File: src/rtl/cpu_types_pkg.sv
// Shared execute-stage types: multiply/divide opcodes, FSM states, latency.
package cpu_types_pkg;

    localparam int WORD_W         = 32;
    // Edges from the start sample to the edge that raises done.
    localparam int MULDIV_LATENCY = WORD_W + 1;

    typedef enum logic [1:0] {
        MD_MULT  = 2'd0,
        MD_MULTU = 2'd1,
        MD_DIV   = 2'd2,
        MD_DIVU  = 2'd3
    } muldiv_op_t;

    typedef enum logic [1:0] {
        IDLE = 2'd0,
        CALC = 2'd1,
        FIX  = 2'd2
    } muldiv_state_t;

endpackage

File: src/rtl/muldiv_unit.sv
// Iterative radix-2 multiply/divide unit owning the HI/LO registers.
// Signed ops run on magnitudes; signs are reapplied in FIX.
// Optional MULDIV_DIVZ_EN adds a sticky divide-by-zero flag port (divz).
module muldiv_unit
    import cpu_types_pkg::*;
#(
    parameter  int WIDTH = 32,
    localparam int CNTW  = $clog2(WIDTH + 1)
) (
    input  logic             CLK,
    input  logic             nRST,
    input  logic             start,
    input  logic [1:0]       op,
    input  logic [WIDTH-1:0] portA,
    input  logic [WIDTH-1:0] portB,
    input  logic             abort,
    input  logic             hi_we,
    input  logic             lo_we,
    input  logic [WIDTH-1:0] wdat,
    output logic             busy,
    output logic             done,
`ifdef MULDIV_DIVZ_EN
    output logic             divz,
`endif
    output logic [WIDTH-1:0] hi,
    output logic [WIDTH-1:0] lo
);

    muldiv_state_t    state, state_n;
    muldiv_op_t       op_e;
    logic [CNTW-1:0]  cnt;
    logic             is_div_q, sign_q, rsign_q, bz_q;
    logic [WIDTH-1:0] opnd_q, araw_q, acc_hi, acc_lo;
    logic             launch;

    logic             in_signed, in_div, a_neg, b_neg;
    logic [WIDTH-1:0] a_mag, b_mag;
    logic [WIDTH:0]   mul_sum, div_sh, div_diff;
    logic [WIDTH-1:0] step_hi, step_lo, fix_hi, fix_lo;
    logic [2*WIDTH-1:0] prod;

    assign op_e   = muldiv_op_t'(op);
    assign launch = (state == IDLE) && start && !abort;
    assign busy   = (state != IDLE);

    // Operand magnitudes and sign bits for the incoming request
    always_comb begin
        in_signed = (op_e == MD_MULT) || (op_e == MD_DIV);
        in_div    = (op_e == MD_DIV)  || (op_e == MD_DIVU);
        a_neg     = in_signed & portA[WIDTH-1];
        b_neg     = in_signed & portB[WIDTH-1];
        a_mag     = a_neg ? (~portA + 1'b1) : portA;
        b_mag     = b_neg ? (~portB + 1'b1) : portB;
    end

    // One radix-2 step: shift-add for multiply, restoring shift-subtract for divide
    always_comb begin
        mul_sum  = {1'b0, acc_hi} + (acc_lo[0] ? {1'b0, opnd_q} : '0);
        div_sh   = {acc_hi, acc_lo[WIDTH-1]};
        div_diff = div_sh - {1'b0, opnd_q};
        if (is_div_q) begin
            if (!div_diff[WIDTH]) begin
                step_hi = div_diff[WIDTH-1:0];
                step_lo = {acc_lo[WIDTH-2:0], 1'b1};
            end else begin
                step_hi = div_sh[WIDTH-1:0];
                step_lo = {acc_lo[WIDTH-2:0], 1'b0};
            end
        end else begin
            {step_hi, step_lo} = {mul_sum, acc_lo[WIDTH-1:1]};
        end
    end

    // Sign fix-up; divide-by-zero bypasses it and returns the raw dividend
    always_comb begin
        prod = {acc_hi, acc_lo};
        if (!is_div_q) begin
            {fix_hi, fix_lo} = sign_q ? (~prod + 1'b1) : prod;
        end else if (bz_q) begin
            fix_hi = araw_q;
            fix_lo = '1;
        end else begin
            fix_lo = sign_q  ? (~acc_lo + 1'b1) : acc_lo;
            fix_hi = rsign_q ? (~acc_hi + 1'b1) : acc_hi;
        end
    end

    // FSM state register
    always_ff @(posedge CLK or negedge nRST) begin
        if (!nRST) state <= IDLE;
        else       state <= state_n;
    end

    // FSM next state; abort wins over everything
    always_comb begin
        state_n = state;
        case (state)
            IDLE:    if (launch) state_n = CALC;
            CALC:    if (cnt == CNTW'(1)) state_n = FIX;
            FIX:     state_n = IDLE;
            default: state_n = IDLE;
        endcase
        if (abort) state_n = IDLE;
    end

    // Operand latch on launch, then one accumulator step per CALC cycle
    always_ff @(posedge CLK or negedge nRST) begin
        if (!nRST) begin
            cnt      <= '0;
            acc_hi   <= '0;
            acc_lo   <= '0;
            opnd_q   <= '0;
            araw_q   <= '0;
            is_div_q <= 1'b0;
            sign_q   <= 1'b0;
            rsign_q  <= 1'b0;
            bz_q     <= 1'b0;
        end else if (launch) begin
            cnt      <= CNTW'(WIDTH);
            acc_hi   <= '0;
            acc_lo   <= a_mag;
            opnd_q   <= b_mag;
            araw_q   <= portA;
            is_div_q <= in_div;
            sign_q   <= a_neg ^ b_neg;
            rsign_q  <= a_neg;
            bz_q     <= (portB == '0);
        end else if (state == CALC && !abort) begin
            acc_hi <= step_hi;
            acc_lo <= step_lo;
            cnt    <= cnt - 1'b1;
        end
    end

    // HI/LO: result write in FIX, otherwise MTHI/MTLO while idle
    always_ff @(posedge CLK or negedge nRST) begin
        if (!nRST) begin
            hi   <= '0;
            lo   <= '0;
            done <= 1'b0;
        end else begin
            done <= (state == FIX) && !abort;
            if (state == FIX && !abort) begin
                hi <= fix_hi;
                lo <= fix_lo;
            end else if (!busy) begin
                if (hi_we) hi <= wdat;
                if (lo_we) lo <= wdat;
            end
        end
    end

`ifdef MULDIV_DIVZ_EN
    // Sticky divide-by-zero flag, reset by each new operation
    always_ff @(posedge CLK or negedge nRST) begin
        if (!nRST)                                            divz <= 1'b0;
        else if (launch)                                      divz <= 1'b0;
        else if (state == FIX && !abort && is_div_q && bz_q) divz <= 1'b1;
    end
`endif

endmodule

File: config.mk
export PLATFORM = ihp-sg13g2
export DESIGN_NAME = muldiv_unit
export DESIGN_NICKNAME = d
export VERILOG_FILES = /design/src/rtl/cpu_types_pkg.sv /design/src/rtl/muldiv_unit.sv
export SDC_FILE = /design/constraint.sdc
export NUM_CORES = 1
export LEC_CHECK = 0
export ABC_AREA = 1
export BUFFER_PORTS_ARGS = -buffer_cell sg13g2_buf_2
export CAP_MARGIN = 30
export CORE_MARGIN = 24
export CORE_UTILIZATION = 30
export CTS_BUF_LIST = sg13g2_buf_8
export DETAILED_ROUTE_END_ITERATION = 8
export SKIP_CTS_REPAIR_TIMING = 1
export SKIP_LAST_GASP = 1
export SLEW_MARGIN = 30
export SYNTH_ARGS = -nofsm -noshare
export SYNTH_HDL_FRONTEND = slang
export SYNTH_SLANG_ARGS = --single-unit
File: constraint.sdc
create_clock -name CLK -period 3.69 [get_ports CLK]
set_input_delay 0.369 -clock CLK [delete_from_list [all_inputs] [get_ports CLK]]
set_output_delay 0.369 -clock CLK [all_outputs]
set_load 0.01 [all_outputs]
-- After elaboration in Yosys (flattened, before gate mapping)
Cells that the tools add are included.
- equal/unequal tests: 8
- reduce and logical (&&, ||, !) cells: 17
- mux-type cells: 30
- add/sub/neg operators: 8
- bitwise operators: 8
- operators with widths (cell ; number):
    two-way mux 32 bit ; 22
    adder 32 x 1 -> 32 bit (second input constant) ; 4
    NOT 32 bit ; 4
    adder 64 x 1 -> 64 bit (second input constant) ; 1
    two-way mux 64 bit ; 1
    NOT 64 bit ; 1
    adder 32 x 32 -> 33 bit ; 1
    subtractor 33 x 32 -> 33 bit ; 1
    logical NOT 32 bit ; 1
    two-way mux 6 bit ; 2
    nonzero test 2 bit ; 4
    equality test 2 bit (second input constant) ; 3
    equality test 6 x 1 -> 1 bit (second input constant) ; 1
    two-way mux 2 bit ; 3
    inequality test 3 bit (second input constant) ; 2
    AND reduction 2 bit ; 3
    subtractor 6 x 1 -> 6 bit (second input constant) ; 1
    logical AND 1 bit ; 4
    logical NOT 2 bit ; 2
    case mux 2 bit (2 select lines) ; 1
    bitwise AND 1 bit ; 2
    equality test 2 x 1 -> 1 bit (second input constant) ; 1
    logical OR 1 bit ; 2
    inequality test 2 x 1 -> 1 bit (second input constant) ; 1
    3 further kinds ; 3
- input port bits: 104
- output and inout bits: 66
- bits in registers: 205

-- Logic depth before layout (Yosys ltp)
Gate-level depths: netlist of run 1.
- word-level depth: 6
- mapped depth: 49
- gate-level depth less buffers: 49

-- Least setup slack after synthesis of run 1
OpenSTA, ideal clock, no wires.
- path kind: input to register
- start: input portA[1]
- end: register acc_lo[31]
- slack: 394 ps
- arrival: 3169 ps
- data required time: 3562 ps
- stages: 49
- path buffers: 0
- path through: nor2_2 > nand3_1 > nor2_1 > inv_1 > nor2_2 > inv_1 > nor2_1 > inv_1 > nor2_2 > inv_1 > nor2_1 > inv_1 > nor3_2 > inv_2 > nor2_1 > inv_2 > nor2_1 > inv_2 > [... 13 more ...] > inv_2 > nor2_1 > inv_2 > nor2_1 > inv_2 > nor2_1 > inv_2 > nor2_2 > inv_2 > nor2_2 > nand2_2 > nor2_1 > inv_2 > nor3_2 > nand2b_2 > o21ai_1 > nand2b_1 > a22oi_1
- word-level cells in the longest chain between the ends: 4
- RTL lines (what ; line ; source):
    from (decl) ; muldiv_unit.sv:14 ; input logic [WIDTH-1:0] portA,
    NOT 32 bit ; muldiv_unit.sv:52 ; a_mag = a_neg ? (~portA + 1'b1) : portA;
    adder 32 x 1 -> 32 bit ; muldiv_unit.sv:52 ;
    two-way mux 32 bit ; muldiv_unit.sv:52 ;
    two-way mux 32 bit ; muldiv_unit.sv:118 ; end else if (launch) begin
    to (signal assigned) ; muldiv_unit.sv:121 ; acc_lo <= a_mag;
    to (signal assigned) ; muldiv_unit.sv:130 ; acc_lo <= step_lo;
    to (decl) ; muldiv_unit.sv:33 ; logic [WIDTH-1:0] opnd_q, araw_q, acc_hi, acc_lo;
No other way between the ends.
A chain may end at the register's enable or synchronous reset.

-- Final worst setup path of run 1
- start: register acc_lo[0]
- end: register hi[30]
- word-level cells in the longest chain between the ends: 5
- RTL lines (what ; line ; source):
    NOT 64 bit ; muldiv_unit.sv:78 ; {fix_hi, fix_lo} = sign_q ? (~prod + 1'b1) : prod;
    adder 64 x 1 -> 64 bit ; muldiv_unit.sv:78 ;
    two-way mux 64 bit ; muldiv_unit.sv:78 ;
    two-way mux 32 bit ; muldiv_unit.sv:77 ; if (!is_div_q) begin
    two-way mux 32 bit ; muldiv_unit.sv:143 ; if (state == FIX && !abort) begin
    to (signal assigned) ; muldiv_unit.sv:144 ; hi <= fix_hi;
    to (signal assigned) ; muldiv_unit.sv:147 ; if (hi_we) hi <= wdat;
    to (decl) ; muldiv_unit.sv:25 ; output logic [WIDTH-1:0] hi,
No other way between the ends.

==> results of run 1 <==
[critical path: cells and delay by family, from the launching register on]
family	cells	cell delay [ns]
buffers and inverters	7	0.51
and+or+nand+nor	27	2.49
AOI/OAI and AO/OA	4	0.32
DFF	1	0.19
[cell usage after synthesis, drive strengths merged, types with 3 or more instances]
cell,number
a22oi,45
mux2,6
dfrbpq,205
nor4,8
nand4,3
nand2b,50
nand2,426
inv,252
a221oi,8
and3,3
a21oi,314
xor2,26
nor2b,54
nor2,302
buf,183
nor3,53
xnor2,59
o21ai,273
a21o,24
nand3,155
nand3b,18
and2,27
[sequential cells by signal (all words and copies together) (netlist names)]
register / cells
hi: 32
is_div_q: 1
rsign_q: 1
bz_q: 1
done: 1
sign_q: 1
opnd_q: 32
lo: 32
cnt: 6
state: 2
acc_lo: 32
acc_hi: 32
araw_q: 32
[placed cells by master, fill, tap and decap left out, types with 26 or more instances in the layout]
cell,instances
and2_1,27
a21oi_1,270
a22oi_1,45
inv_1,230
dfrbpq_1,201
nor2_1,272
nor2_2,30
nand3_1,155
buf_2,183
nand2_1,403
xnor2_1,59
buf_8,46
nor3_1,45
buf_1,267
a21oi_2,44
nand2b_1,49
nor2b_1,52
xor2_1,26
o21ai_1,273
[cells by family (layout without fill, tap and decap cells)]
family,Yosys count,after routing,share of synthesized area [%]
buf+inv,435,751,9.82
compound gates,664,664,21.2
simple gates,1100,1100,30.3
mux,6,6,0.370
xor+xnor,85,85,4.19
flops,205,205,34.1
[metrics by stage]
| stage | util, % | hold slack [ns] | instance area (µm²) | cells |
|---|---|---|---|---|
| after floorplan | - | 0.278 | 29400 | 2495 |
| after global placement | 32.4 | 0.291 | 31400 | 2733 |
| after detailed placement | 32.4 | 0.292 | 31400 | 2733 |
| after CTS | 33.2 | 0.243 | 32200 | 2768 |
| after global routing | 34.1 | 0.234 | 33100 | 2811 |
| final | 34.1 | 0.275 | 33100 | 2811 |
[per-layer routing]
| layer | wire [µm] | track usage (%) |
|---|---|---|
| Metal2 | 37700 | 16.9 |
| Metal4 | 2440 | 0.0640 |
| Metal3 | 39900 | 13.8 |
| Metal5 | 3 | 0 |
[final timing paths]
kind	end	slack (ns)	cells after the start
setup / recovery	hi[30]$_DFFE_PN0P_	0.07	38
hold / removal	opnd_q[31]$_DFFE_PN0P_	0.27	3
setup reg to reg	hi[30]$_DFFE_PN0P_	0.07	38
hold reg to reg	hi[6]$_DFFE_PN0P_	0.30	2
max in group asynchronous	acc_lo[0]$_DFFE_PN0P_	2.27	5
min in group asynchronous	araw_q[18]$_DFFE_PN0P_	0.36	1
[power groups by stage]
stage / registers (mW) / clock network (mW) / logic [mW]
2_1_floorplan: 4.13 / 0 / 2.95
3_3_place_gp: 4.34 / 0 / 3.92
3_5_place_dp: 4.34 / 0 / 3.95
4_1_cts: 4.32 / 1.27 / 3.97
5_1_grt: 4.39 / 1.35 / 4.62
6_report: 4.32 / 1.27 / 4.13
[layout make-up]
class	instances	area share, %
Multi-Input combinational cell	1855	51.1
Sequential cell	205	30.4
Timing Repair Buffer	464	11.8
Inverter	252	4.32
Clock inverter	2	0.0384
Clock buffer	33	2.35
==> results by group, run 1 <==
Run status
  • Status: completed

Synth
  • Top cell type's share of synthesized area: 34.1%
  • Synthesized flop and latch total: 205
  • Avg Inst Size Synth: approximately 12 µm²
  • Register area share after synthesis: approximately 34%
  • Top cells by area, synth: dfrbpq_1, nand2_1, a21oi_1, o21ai_1, nor2_1
  • Cells after Synth: 2495
  • Cell Area, Synth: 29400 µm²
  • Syn. warnings: 1
  • Synth unique cells: 34
  • Syn Nets: 2599
  • Ys flop type: dfrbpq_1
  • Yosys top cell by area: dfrbpq_1

Route
  • Routed length per instance: roughly 28 µm
  • Routed WL: 80000 µm
  • DR pass1 iterations: 5
  • Drt drc: 0
  • Remaining antenna violation count: 0
  • DRT iter0 DRCs: between 1000 and 1500
  • Via density: ~6.2
  • Vias: 17300

Floorplan
  • I/O pin cnt: 170
  • TAP cells: 0
  • Rows: between 80 and 90
  • Core area: 97000 µm²
  • Die span in x: 361 µm
  • Initial core utilization: 30.3%
  • Chip height: 361 µm
  • Die area: 130000 µm²

Place
  • Setup WS pre-CTS: -0.0400 ns
  • IO Port Bufs: 169
  • Dpl hpwl: 66200 µm
  • GPL Wtd Cong: 0.574

Power
  • Max VDD drop: about 11 mV
  • Sw frac: about 37%
  • Sw Pwr: 3.64 mW
  • Int Pwr: 6.08 mW
  • Power share of the combinational group: 42.5%
  • Clk pwr share: 13.1%
  • Power Dens Cells: 294 nW/µm²
  • Final Power: 9.72 mW
  • Seq pwr share: 44.5%
  • Leak pwr: ~4100 nW

Flow run
  • Maxcap violations: 0

Finish
  • Share of layout cells above drive strength 1: 13.2%
  • FF/Latch Area: approximately 10000 µm²
  • Antenna diodes: 0
  • Final-stage net count: 2913
  • Area Overhead vs Synth: 12.4%
  • Filler cells: 6636
  • Area of the multi-input gates: 16900 µm²

STA
  • Fin worst setup slack: 0.0704 ns
  • Post-Route Setup TNS: 0 ns
  • Slew margin rel.: 79.0%
  • Clock Skew: approximately 0.023 ns
  • Post-layout minimum cycle time: ~3.6 ns
  • Worst-margin pin slew: approximately 0.53 ns
  • Final Hold Fails: 0
  • # setup viols final: 0
  • Max-fanout violation count: 0
  • RSZ-0062 raised after global routing: yes
  • Fin. max-slew vios: 0
  • Max Freq: 276 MHz
  • Final Cycle Share: 98.1%

CTS
  • CTS Buffer Depth: 3
  • TritonCTS Sinks: 205
  • CTS Root Cell: buf_8
  • TritonCTS clock tree: done
  • CTS Buf Count: 31
  • Htree depth: 2
  • Clock latency on the worst-skew pair: 0.30 ns
  • Clk pin slew, worst setup/hold paths: 0.04 ns

Worst setup path
  • Setup crit start: acc_lo[0]$_DFFE_PN0P_
  • Startpoint Class: flip-flop
  • FF-to-FF Start: acc_lo[0]$_DFFE_PN0P_
  • Crit-path max FO: 8
  • Critical Path RT: between 3 and 4 ns
  • Critical Path Sink Type: flip-flop
  • Slowest cell delay on critical path: between 0.15 and 0.2 ns
  • CP max-delay cell: dfrbpq_2
  • Kind of critical path: flip-flop to flip-flop
  • Most used cell, CP: nor2_2
  • Critical Path AT: about 3.8 ns

Worst hold path
  • Worst hold path startpoint: portB[31]
  • Min-delay worst type: input pin to flip-flop

GRT
  • First-pass GRT wire length: between 100000 and 150000 µm
  • Largest net degree at the start of global routing: 9
  • Initial antenna violation count: 0
  • Tot GR Track Use: 7.64%
  • Gr ovfl total: 0
  • Vias in the first global route: 17100
Note: power is estimated with default switching activity, not from simulation.
==> inputs of run 2 (changes only) <==
==> constraint.sdc (replaced) <==
create_clock -name CLK -period 3.5 [get_ports CLK]
set_input_delay 0.35 -clock CLK [delete_from_list [all_inputs] [get_ports CLK]]
set_output_delay 0.35 -clock CLK [all_outputs]
set_load 0.01 [all_outputs]
==> run 2 against run 1 <==
Net effect: the run now ends with setup timing unresolved; first-iteration DRC count increased by 1.2%; fmax increased by 0.42%; hold slack got worse by 0.0060 ns; non-clock buffer count increased by 131; clock power increased by 6%.
==> results by group, run 2 (synthesized netlist as in run 1, its figures left out) <==
GRT
  • Tot GR Track Use: 7.67% (+0.029 points)
  • Largest net degree at the start of global routing: 9 (unchanged)
  • Initial antenna violation count: 0 (unchanged)
  • Gr ovfl total: 0 (unchanged)
  • Vias in the first global route: 17100 (+0.22%)
  • First-pass GRT wire length: 118000 µm (+0.12%)

CTS
  • Clk pin slew, worst setup/hold paths: 0.04 ns (about the same)
  • Htree depth: 2 (unchanged)
  • Clock latency on the worst-skew pair: 0.29 ns (about the same)
  • CTS Buffer Depth: 3 (unchanged)
  • TritonCTS Sinks: 205 (unchanged)
  • CTS Root Cell: buf_8
  • CTS Buf Count: 31 (unchanged)
  • TritonCTS clock tree: done

Worst setup path
  • Crit-path max FO: 2 (-6)
  • Slowest cell delay on critical path: 0.18 ns (about the same)
  • Most used cell, CP: buf_1
  • Startpoint Class: flip-flop
  • Critical Path Sink Type: flip-flop
  • Critical Path RT: 3.66 ns (-0.19 ns)
  • CP max-delay cell: dfrbpq_1
  • Kind of critical path: flip-flop to flip-flop
  • Critical Path AT: 3.76 ns (-0.02 ns)

Floorplan
  • Rows: 82 (unchanged)
  • Die span in x: 361 µm (unchanged)
  • Die area: 130000 µm² (unchanged)
  • I/O pin cnt: 170 (unchanged)
  • TAP cells: 0 (unchanged)
  • Initial core utilization: 30.3% (unchanged)
  • Core area: 97000 µm² (unchanged)
  • Chip height: 361 µm (unchanged)

Route
  • Vias: 18000 (+4.1%)
  • Routed WL: 81900 µm (+2.5%)
  • Routed length per instance: 27.8 µm (-2.1%)
  • Metal4 Wirelength: 3800 µm (+56%)
  • Via density: 6.12 (-0.61%)
  • Metal3 routed WL: 40000 µm (+0.28%)
  • DR pass1 iterations: 5 (unchanged)
  • Drt drc: 0 (unchanged)
  • Metal2 WL: 38000 µm (+1.0%)
  • DRT iter0 DRCs: 1062 (+1.2%)
  • Remaining antenna violation count: 0 (unchanged)

Place
  • IO Port Bufs: 169 (unchanged)
  • Dpl hpwl: 66800 µm (+1.0%)
  • Placed cell count: 2809 (+2.8%)
  • GPL Wtd Cong: 0.573 (-0.16%)

STA
  • Final Cycle Share: 103% (+4.9 points)
  • Post-Route Setup TNS: -0.163 ns (-0.163 ns)
  • # setup viols final: 2 (+2)
  • Worst-margin pin slew: 0.460 ns (-0.0654 ns)
  • Final Hold Fails: 0 (unchanged)
  • Slew margin rel.: 81.6% (+2.6 points)
  • RSZ-0062 raised after global routing: yes
  • Max-fanout violation count: 0 (unchanged)
  • Fin worst setup slack: -0.105 ns (-0.175 ns)
  • Fin. max-slew vios: 0 (unchanged)
  • Post-layout minimum cycle time: 3.60 ns (-0.0150 ns)
  • Clock Skew: 0.0203 ns (-0.00240 ns)
  • Max Freq: 277 MHz (+0.42%)

Run status
  • Status: finished, violations left
  • Failing checks: setup timing

Finish
  • Share of layout cells above drive strength 1: 14.7% (+1.5 points)
  • Final-stage net count: 3044 (+4.5%)
  • Area of the multi-input gates: 17100 µm² (+1.1%)
  • Layout Cells excl Fill: 2943 (+4.7%)
  • Area Overhead vs Synth: 17.0%
  • FF/Latch Area: 10100 µm² (about the same)
  • Most frequent cells in the layout: buf_1, nand2_1, o21ai_1
  • Commonest non-fill, non-tap cell in the layout: buf_1
  • Antenna diodes: 0 (unchanged)
  • Filler cells: 6521 (-1.7%)

Flow run
  • Maxcap violations: 0 (unchanged)

Power
  • Leak pwr: 4040 nW (-1.3%)
  • Power Dens Cells: 306 nW/µm² (+4.1%)
  • Max VDD drop: 24.7 mV (+120%)

Worst hold path
  • Min-delay worst type: input pin to flip-flop
==> run 2: cell type report <==
class / instances / share of cell area [%]
Timing Repair Buffer: 595 / 14.7
Multi-Input combinational cell: 1855 / 49.6
Sequential cell: 205 / 29.2
Inverter: 252 / 4.16
Clock inverter: 3 / 0.0474
Clock buffer: 33 / 2.26
==> run 2: path summary, 6_finish.rpt <==
check / start / end / slack [ns] / cells past startpoint
min in group asynchronous: nRST / lo[22]$_DFFE_PN0P_ / 0.33 / 1
min reg2reg: hi[19]$_DFFE_PN0P_ / hi[19]$_DFFE_PN0P_ / 0.30 / 2
max in group asynchronous: nRST / opnd_q[17]$_DFFE_PN0P_ / 2.25 / 5
max: acc_lo[1]$_DFFE_PN0P_ / lo[3]$_DFFE_PN0P_ / -0.10 / 43
max reg2reg: acc_lo[1]$_DFFE_PN0P_ / lo[3]$_DFFE_PN0P_ / -0.10 / 43
min: op[1] / is_div_q$_DFFE_PN0P_ / 0.27 / 3
==> run 2: where the power goes <==
part	internal, mW	switching [mW]
registers	4.12	0.434
logic	1.74	2.89
clock network	0.698	0.640
==> run 2: metal layers <==
metal / up-vias / track usage, % / share of wire (%)
Metal2: 8253 / 16.9 / 46
Metal1: 9214 / - / -
Metal4: 12 / 0.118 / 4.6
Metal3: 536 / 13.9 / 49
Metal5: - / 0 / 0.18
==> run 2: critical path, delay by kind of cell, from the launching register on <==
family	cells	cell delay [ns]
AND/OR/NAND/NOR	1	0.09
buffers and inverters	38	2.81
AO/OA/AOI/OAI	3	0.27
flip-flops	1	0.18
XOR/XNOR	1	0.11
==> run 2: per-stage QoR <==
stage	power [mW]	utilization, %	instance area [µm²]	hold slack [ns]	setup slack (ns)
after detailed placement	8.74	33.0	32000	0.292	-0.0582
after global routing	11.2	35.5	34400	0.247	-0.314
after CTS	10.1	33.8	32800	0.240	0.0136
after floorplan	7.46	-	29400	0.278	0.223
final	10.5	35.5	34400	0.269	-0.105
after global placement	8.69	33.0	32000	0.291	-0.0300
